[config.mk]
export PLATFORM = asap7
export DESIGN_NAME = dds_freq_sweep
export DESIGN_NICKNAME = d
export VERILOG_FILES = /design/src/rtl/dds_freq_sweep_pkg.sv /design/src/rtl/dds_sweep_step.sv /design/src/rtl/dds_freq_sweep.sv
export SDC_FILE = /design/constraint.sdc
export NUM_CORES = 1
export LEC_CHECK = 0
export CORE_ASPECT_RATIO = 1.4
export CORE_MARGIN = 1
export CORE_UTILIZATION = 40
export CORNER = TC
export DETAILED_ROUTE_END_ITERATION = 7
export DONT_BUFFER_PORTS = 1
export GPL_TIMING_DRIVEN = 0
export PLACE_DENSITY = 0.57
export REMOVE_ABC_BUFFERS = 1
export SLEW_MARGIN = 20
export SYNTH_ARGS = -nofsm -noshare
export SYNTH_HDL_FRONTEND = slang
export SYNTH_SLANG_ARGS = --single-unit
[constraint.sdc]
# times in ps, capacitances in fF
create_clock -name clk_i -period 2270 [get_ports clk_i]
set_input_delay 454 -clock clk_i [delete_from_list [all_inputs] [get_ports clk_i]]
set_output_delay 454 -clock clk_i [all_outputs]
set_load 1 [all_outputs]
[src/rtl/dds_freq_sweep_pkg.sv]
// dds_freq_sweep_pkg: shared sweep state encoding and mode constants
package dds_freq_sweep_pkg;

    typedef enum logic [1:0] {
        SWP_IDLE = 2'd0,
        SWP_UP   = 2'd1,
        SWP_DOWN = 2'd2,
        SWP_HOLD = 2'd3
    } swp_state_t;

    localparam logic MODE_SINGLE = 1'b0;
    localparam logic MODE_TRI    = 1'b1;

endpackage

[src/rtl/dds_sweep_step.sv]
// dds_sweep_step: one clamped step of the frequency word toward a bound, no wrap-around
module dds_sweep_step #(
    parameter int W = 16
) (
    input  logic [W-1:0] cur,
    input  logic [W-1:0] step,
    input  logic [W-1:0] bound,
    input  logic         dir,
    output logic [W-1:0] nxt,
    output logic         hit
);

    logic [W:0] sum;
    logic [W:0] dif;

    // One extra bit catches overflow upward and borrow downward so both clamp to the bound
    always_comb begin
        sum = {1'b0, cur} + {1'b0, step};
        dif = {1'b0, cur} - {1'b0, step};
        nxt = dir ? ((sum >= {1'b0, bound}) ? bound : sum[W-1:0])
                  : ((dif[W] || dif[W-1:0] <= bound) ? bound : dif[W-1:0]);
        hit = (nxt == bound);
    end

endmodule

[src/rtl/dds_freq_sweep.sv]
// dds_freq_sweep: single-shot / triangle chirp generator feeding a DDS phase accumulator
module dds_freq_sweep
    import dds_freq_sweep_pkg::*;
#(
    parameter int PHASE_INC_WIDTH = 16,
    parameter int PHASE_ACC_WIDTH = 16,
    parameter int DWELL_WIDTH     = 16
) (
    input  logic                       clk_i,
    input  logic                       rst_ni,
    input  logic                       start_i,
    input  logic                       stop_i,
    input  logic                       mode_i,
    input  logic                       sync_phase_i,
    input  logic [PHASE_INC_WIDTH-1:0] f_start_i,
    input  logic [PHASE_INC_WIDTH-1:0] f_stop_i,
    input  logic [PHASE_INC_WIDTH-1:0] f_step_i,
    input  logic [DWELL_WIDTH-1:0]     dwell_i,
    output logic [PHASE_INC_WIDTH-1:0] phase_inc_o,
    output logic                       phase_inc_ena_o,
    output logic [PHASE_ACC_WIDTH-1:0] phase_load_o,
    output logic                       phase_load_ena_o,
    output logic                       busy_o,
    output logic                       done_o
);

    localparam int W = PHASE_INC_WIDTH;

    swp_state_t           state;
    logic [W-1:0]         cfg_start;
    logic [W-1:0]         cfg_stop;
    logic [W-1:0]         cfg_step;
    logic [DWELL_WIDTH-1:0] cfg_dwell;
    logic                 cfg_mode;
    logic [DWELL_WIDTH-1:0] cnt;
    logic [W-1:0]         hi;
    logic [W-1:0]         lo;
    logic [W-1:0]         bound;
    logic [W-1:0]         nxt;
    logic                 dir;
    logic                 hit;

    assign phase_load_o = '0;

    // Direction of the next step: triangle turns around once an endpoint value has finished its dwell
    always_comb begin
        hi    = (cfg_stop > cfg_start) ? cfg_stop : cfg_start;
        lo    = (cfg_stop > cfg_start) ? cfg_start : cfg_stop;
        dir   = (cfg_mode == MODE_TRI) ? ((state == SWP_UP && phase_inc_o != hi) || (state == SWP_DOWN && phase_inc_o == lo))
                                       : (state == SWP_UP);
        bound = dir ? hi : lo;
    end

    dds_sweep_step #(.W(W)) u_step (
        .cur   (phase_inc_o),
        .step  (cfg_step),
        .bound (bound),
        .dir   (dir),
        .nxt   (nxt),
        .hit   (hit)
    );

    // Sweep FSM with dwell counter, latched configuration and registered outputs
    always_ff @(posedge clk_i) begin
        if (!rst_ni) begin
            state            <= SWP_IDLE;
            cfg_start        <= '0;
            cfg_stop         <= '0;
            cfg_step         <= '0;
            cfg_dwell        <= '0;
            cfg_mode         <= MODE_SINGLE;
            cnt              <= '0;
            phase_inc_o      <= '0;
            phase_inc_ena_o  <= 1'b0;
            phase_load_ena_o <= 1'b0;
            busy_o           <= 1'b0;
            done_o           <= 1'b0;
        end else begin
            phase_load_ena_o <= 1'b0;
            done_o           <= 1'b0;
            if (stop_i) begin
                state           <= SWP_IDLE;
                phase_inc_ena_o <= 1'b0;
                busy_o          <= 1'b0;
            end else if (start_i) begin
                cfg_start        <= f_start_i;
                cfg_stop         <= f_stop_i;
                cfg_step         <= (f_step_i == '0) ? W'(1) : f_step_i;
                cfg_dwell        <= dwell_i;
                cfg_mode         <= mode_i;
                cnt              <= dwell_i;
                phase_inc_o      <= f_start_i;
                phase_inc_ena_o  <= 1'b1;
                phase_load_ena_o <= sync_phase_i;
                if (f_stop_i > f_start_i || (f_stop_i == f_start_i && mode_i == MODE_TRI)) begin
                    state  <= SWP_UP;
                    busy_o <= 1'b1;
                end else if (f_stop_i < f_start_i) begin
                    state  <= SWP_DOWN;
                    busy_o <= 1'b1;
                end else begin
                    state  <= SWP_HOLD;
                    busy_o <= 1'b0;
                    done_o <= 1'b1;
                end
            end else if (state == SWP_UP || state == SWP_DOWN) begin
                if (cnt != '0) begin
                    cnt <= cnt - 1'b1;
                end else begin
                    cnt         <= cfg_dwell;
                    phase_inc_o <= nxt;
                    if (cfg_mode == MODE_SINGLE && hit) begin
                        state  <= SWP_HOLD;
                        busy_o <= 1'b0;
                        done_o <= 1'b1;
                    end else begin
                        state <= dir ? SWP_UP : SWP_DOWN;
                    end
                end
            end
        end
    end

endmodule

Word-level counts from Yosys, hierarchy flattened --
Cells that the tools add are included.
Word-level totals: bits in registers 103, input port bits 70, logic and storage cells 83
Operators by class: add/subtract/negate cells 3, magnitude comparators 5, eq/ne operators 7, mux-type cells 33, bitwise operators 4, reductions and logical operators 19
Operators by type and width (number):
- $mux 16 | 13
- $eq 16x16->1 | 3
- $gt 16x16->1 | 2
- $add 16x16->17 | 1
- $ge 17x16->1 | 1
- $sub 16x16->17 | 1
- $le 16x16->1 | 1
- $logic_not 16->1 | 1
- $lt 16x16->1 | 1
- $ne 16x16->1 | 1
- $reduce_bool 16->1 | 1
- $sub 16x1->16 const B | 1
- $mux 1 | 14
- $mux 2 | 6
- $reduce_and 2->1 | 3
- $reduce_and 3->1 | 2
- $logic_and 1x1->1 | 4
- $logic_or 1x1->1 | 4
- $not 1->1 | 4
- $reduce_bool 2->1 | 2
- $reduce_or 3->1 | 1
- $eq 2x1->1 const B | 1
- $eq 2x2->1 const B | 1
- $ne 2x2->1 const B | 1
- $reduce_or 2->1 | 1

Logic depth before layout (Yosys ltp) --
depth after elaboration 17, gate-level depth with buffers 31, gate-level depth less buffers 29

Modules after synthesis --
From an unflattened synthesis, not the netlist that was laid out.
Unflattened totals: cells, all modules 1408, area, all modules 165.804 um^2
Modules (own cells, without submodules):
- dds_freq_sweep | instances 1, cells each 918, area each 109.219 um^2, sequential area each 30.035 um^2
- dds_sweep_step | instances 1, cells each 490, area each 56.585 um^2, sequential area each 0.000 um^2

Worst setup path after synthesis --
OpenSTA, ideal clock, no wires.
kind flip-flop to flip-flop, start reg phase_inc_o[1], end reg state[0], library setup time 20.1 ps, arrival 984.1 ps, required time 2249.9 ps, setup slack 1265.8 ps, stages on the path, launching flop included 29, buffers on the path 0, cell sequence DFFHQNx1 -> INVx1 -> FAx1 -> MAJx2 -> MAJx2 -> MAJx2 -> MAJx2 -> FAx1 -> INVx1 -> FAx1 -> FAx1 -> MAJx2 -> MAJx2 -> MAJx2 -> MAJx2 -> INVx1 -> FAx1 -> FAx1 -> NAND2x1 -> AND3x1 -> AND3x1 -> OA211x2 -> OR3x1 -> OR4x1 -> AND4x1 -> AND5x1 -> AND5x1 -> AND5x1 -> OA211x2
On the way: longest elaborated chain between the ends 15
Ends and longest elaborated chain:
- from (decl) | RTL line dds_freq_sweep.sv:19 | output logic [PHASE_INC_WIDTH-1:0] phase_inc_o,
- from (signal assigned) | RTL line dds_freq_sweep.sv:92 | phase_inc_o <= f_start_i;
- from (signal assigned) | RTL line dds_freq_sweep.sv:111 | phase_inc_o <= nxt;
- parallel branches: the longest is 11 deep, another holds $sub 16x16->17
- $mux 2 * | RTL line dds_freq_sweep.sv:112 | if (cfg_mode == MODE_SINGLE && hit) begin
- $mux 2 * | RTL line dds_freq_sweep.sv:107 | if (cnt != '0) begin
- $mux 2 * | RTL line dds_freq_sweep.sv:106 | end else if (state == SWP_UP || state == SWP_DOWN) begin
- $mux 2 * | RTL line dds_freq_sweep.sv:85 | end else if (start_i) begin
- to (signal assigned) | RTL line dds_freq_sweep.sv:117 | state <= dir ? SWP_UP : SWP_DOWN;
- to (decl) | RTL line dds_freq_sweep.sv:29 | swp_state_t state;
Every way passes the cells marked *. The select of a mux whose other input is x is not followed. A chain may end at the register's enable or synchronous reset.

Final worst setup path --
start reg cfg_stop[6], end reg state[0]
On the way: longest elaborated chain between the ends 17
Ends and longest elaborated chain:
- from (decl) | RTL line dds_freq_sweep.sv:31 | logic [W-1:0] cfg_stop;
- from (signal assigned) | RTL line dds_freq_sweep.sv:87 | cfg_stop <= f_stop_i;
- $gt 16x16->1 | RTL line dds_freq_sweep.sv:47, dds_freq_sweep.sv:48
- $mux 16, on equally long branches | RTL line dds_freq_sweep.sv:47, dds_freq_sweep.sv:48
- $ne 16x16->1 / $eq 16x16->1 (equally long branches) | RTL line dds_freq_sweep.sv:49 | dir = (cfg_mode == MODE_TRI) ? ((state == SWP_UP && phase_inc_o != hi) || (state == SWP_DOWN && phase_inc_o == ...
- $logic_and 1x1->1 | RTL line dds_freq_sweep.sv:49
- $logic_or 1x1->1 | RTL line dds_freq_sweep.sv:49
- $mux 1 | RTL line dds_freq_sweep.sv:49
- $mux 16 | RTL line dds_freq_sweep.sv:51 | bound = dir ? hi : lo;
- $le 16x16->1 | RTL line dds_sweep_step.sv:21 | : ((dif[W] || dif[W-1:0] <= bound) ? bound : dif[W-1:0]);
- $logic_or 1x1->1 | RTL line dds_sweep_step.sv:21
- $mux 16 | RTL line dds_sweep_step.sv:21
- $mux 16 | RTL line dds_sweep_step.sv:20 | nxt = dir ? ((sum >= {1'b0, bound}) ? bound : sum[W-1:0])
- $eq 16x16->1 | RTL line dds_sweep_step.sv:22 | hit = (nxt == bound);
- $logic_and 1x1->1 | RTL line dds_freq_sweep.sv:112
- $mux 2 * | RTL line dds_freq_sweep.sv:112
- $mux 2 * | RTL line dds_freq_sweep.sv:107
- $mux 2 * | RTL line dds_freq_sweep.sv:106
- $mux 2 * | RTL line dds_freq_sweep.sv:85
Every way passes the cells marked *; elsewhere a longest branch is shown, timed or not. The select of a mux whose other input is x is not followed.

==> qor.yml <==
dpl-instance-area_sq_um: 166
hpwl_um: 4030
status: "completed"
critPathRequiredTime_ps: 2318
grt_pass1_wl_um: 7460
cp-end-kind: "register"
cts_tree: "done"
finClkSkew_ps: 4.64
fmax_mhz: 799
dr_total_vias: 13800
initial_core_util_pct: 40.2
h-tree-depth: 3
first_pass_iters: 4
hold_class: "register to register"
p_per_area_mw_per_mm2: 1800
fin_crit_ps: 1251
grt_setup_unrepaired: "false"
clk_latency_ps: 60
die_y_um: 26.4
viasPerCell: 8.85
path_max_fanout: 43
numCtsBuffers: 9
drt_iter0_drc: 401
die_area_sq_um: 513
holdBufCountCts: 0
fin_area_sq_um: 170
yosysWarnings: 1
synth_cell_type_count: 54
m2Wirelength_um: 1610
drive_gt1_share_pct: 36.6
wl_m4_um: 437
cts_max_path_buffers: 2
async_flop_share_pct: 0
cts_sinks: 103
drt_wl_total_um: 5200
setup_violations: 0
cts_setup_buffers: 0
grt_max_degree: 101
synth_cells: 1474
clk_pin_slew_ps: 22
crit_type: "register to register"
vdd_drop_max_uv: 444
netlist_area_sq_um: 170
cts-resized-gates: 0
max_slew_margin_pct: 27.0
ys_seq_area_share_pct: 17.7
fin_crit_sh_pct: 55.1
port_buffers: 0
timing.hold.ws_ps: 57.6
gp_congestion: 0.651
power_leakage_nw: 138
synth.ff_latch_count: 103
drc: 0
grt.total_usage_pct: 11.9
wl_per_cell_um: 3.33
maxCapViolations: 0
m3_length_um: 2860
ant_nets: 0
avgSynthCellArea_sq_um: 0.115
cts_root_buf: "BUFx8"
start_kind: "register"
grt_pass1_vias: 12500
syn2layout_area_growth_pct: -0.154
coreArea_sq_um: 423
setup_tns_ps: 0
grt.overflow.total: 0
fp.dieW_um: 19.4
rows: 90
slew_violations: 0
finalHoldViolations: 0
arrival_ps: 1299
io_pins: 106
final_nets: 1456
antenna_cells: 0
worstMarginPinSlew_ps: 233
ys.flop_type: "DFFHQNx1"
final_util_pct: 40.2
==> routing by layer <==
| layer | vias to the layer above | track usage (%) | share of wire, % |
|---|---|---|---|
| M7 | - | 0 | 0 |
| M6 | 0 | 0 | 0 |
| M5 | 0 | 4.59 | 5.5 |
| M4 | 151 | 2.73 | 8.4 |
| M3 | 866 | 27.9 | 55 |
| M2 | 7754 | 21.9 | 31 |
| M1 | 5032 | - | - |
==> Yosys cell counts (4+ instances only) <==
cell type / instances / share of area, %
OA211x2: 152 / 10
NAND2x1: 144 / 7.4
INVx1: 131 / 3.4
BUFx2: 105 / 4.5
DFFHQNx1: 103 / 18
AO21x1: 97 / 5.0
OR3x1: 93 / 4.8
AND2x2: 71 / 3.7
XNOR2x2: 67 / 6.3
AND3x1: 51 / 2.6
OA21x2: 46 / 2.8
MAJx2: 43 / 3.3
OR2x2: 36 / 1.9
OR4x1: 30 / 1.8
AOI21x1: 26 / 1.8
OAI21x1: 26 / 1.8
NOR2x1: 25 / 1.3
AND4x1: 22 / 1.3
XOR2x2: 19 / 1.8
AND5x1: 18 / 1.2
AO221x1: 18 / 1.5
AOI211x1: 15 / 1.5
BUFx6f: 13 / 1.1
BUFx3: 12 / 0.62
FAx1: 12 / 1.4
OR5x1: 12 / 0.82
AO22x1: 11 / 0.85
OA222x2: 11 / 1.1
AO211x2: 7 / 0.96
AOI22x1: 7 / 0.60
AOI221x1: 5 / 0.60
OA22x2: 5 / 0.43
BUFx4f: 4 / 0.27
INVx2: 4 / 0.14
==> registers in the layout, summed over array words and instances (netlist names) <==
name,cells
busy_o,1
state,2
cfg_mode,1
phase_inc_o,16
cfg_stop,16
phase_inc_ena_o,1
done_o,1
cfg_step,16
cfg_dwell,16
cfg_start,16
cnt,16
phase_load_ena_o,1
==> stage by stage <==
step	total power, W	std cells	worst slack [ps]
floorplan	0.000227	1353	1203
global placement	0.000253	1533	1006
detailed placement	0.000255	1541	1020
CTS	0.000302	1557	1021
global route	0.000313	1559	1002
finish	0.000305	1559	1019
==> final timing paths <==
path | cells after the start | slack [ps] | end | startpoint
min reg2reg | 1 | 58 | busy_o | busy_o
max | 23 | 1019 | state[0] | cfg_stop[6]
min | 1 | 58 | busy_o | busy_o
max reg2reg | 23 | 1019 | state[0] | cfg_stop[6]
==> layout make-up <==
cell class / instances / area [sq um]
multi-input cells: 1099 / 122
repair buffers: 10 / 2.27
clock buffers: 15 / 3.00
inverters: 135 / 5.99
fillers: 2167 / 253
well taps: 180 / 5.25
tie cells: 16 / 0.700
flip-flops and latches: 103 / 30.0
clock inverters: 1 / 0.117
==> logic make-up (layout without fill, tap and decap cells) <==
| kind of cell | count (synthesis) | after routing | share of synthesized area [%] |
|---|---|---|---|
| xor+xnor | 90 | 90 | 8.52 |
| compound gates | 439 | 439 | 30.7 |
| fa+ha+maj | 55 | 55 | 4.76 |
| flops | 103 | 103 | 17.7 |
| buf+inv | 271 | 161 | 10.3 |
| simple gates | 515 | 515 | 28.0 |
| other cells | 1 | 16 | 0.0257 |
==> worst max-delay path, cell delays in order (launching register included) <==
cell      delay, ps
DFFHQNx1         84
XOR2x2           43
OR4x1            42
INVx1            18
AO221x1          58
AO21x2           66
BUFx12f          38
BUFx16f          27
OR3x1            22
AND5x1           43
AND4x1           74
NAND2x1          75
NAND2x2         118
OAI21x1          78
XNOR2x2          46
AOI211x1         19
OA211x2          44
OR3x1            85
OR4x1            44
AND4x1           30
AND5x1           38
AND5x1           41
AND5x1           48
OA211x2          31
==> placed cells by master, fill, tap and decap left out, drive strengths merged, types with 3 or more instances in the layout <==
master	Yosys	layout
OA211	152	152
AND2	72	72
AO211	7	7
AOI21	26	26
DFFHQN	103	103
AND3	51	51
XOR2	22	22
OA21	46	46
AO22	12	12
OA22	5	5
OR3	95	95
OR2	36	36
INV	135	136
AO21	98	98
OR5	12	12
OR4	30	30
OA222	11	11
MAJ	43	43
AND4	23	23
TIELO	1	16
NOR2	25	25
NAND3	3	3
AOI221	5	5
NAND2	147	147
XNOR2	68	68
AOI211	15	15
BUF	136	25
FA	12	12
OAI22	3	3
OAI21	26	26
AOI22	7	7
AND5	19	19
AO221	18	18
==> power by group <==
group / switching [W] / internal [W]
clock network: 0.0000203 / 0.0000271
registers: 0.00000744 / 0.0000583
logic: 0.000100 / 0.0000914
(Power assumes the default switching activity.)
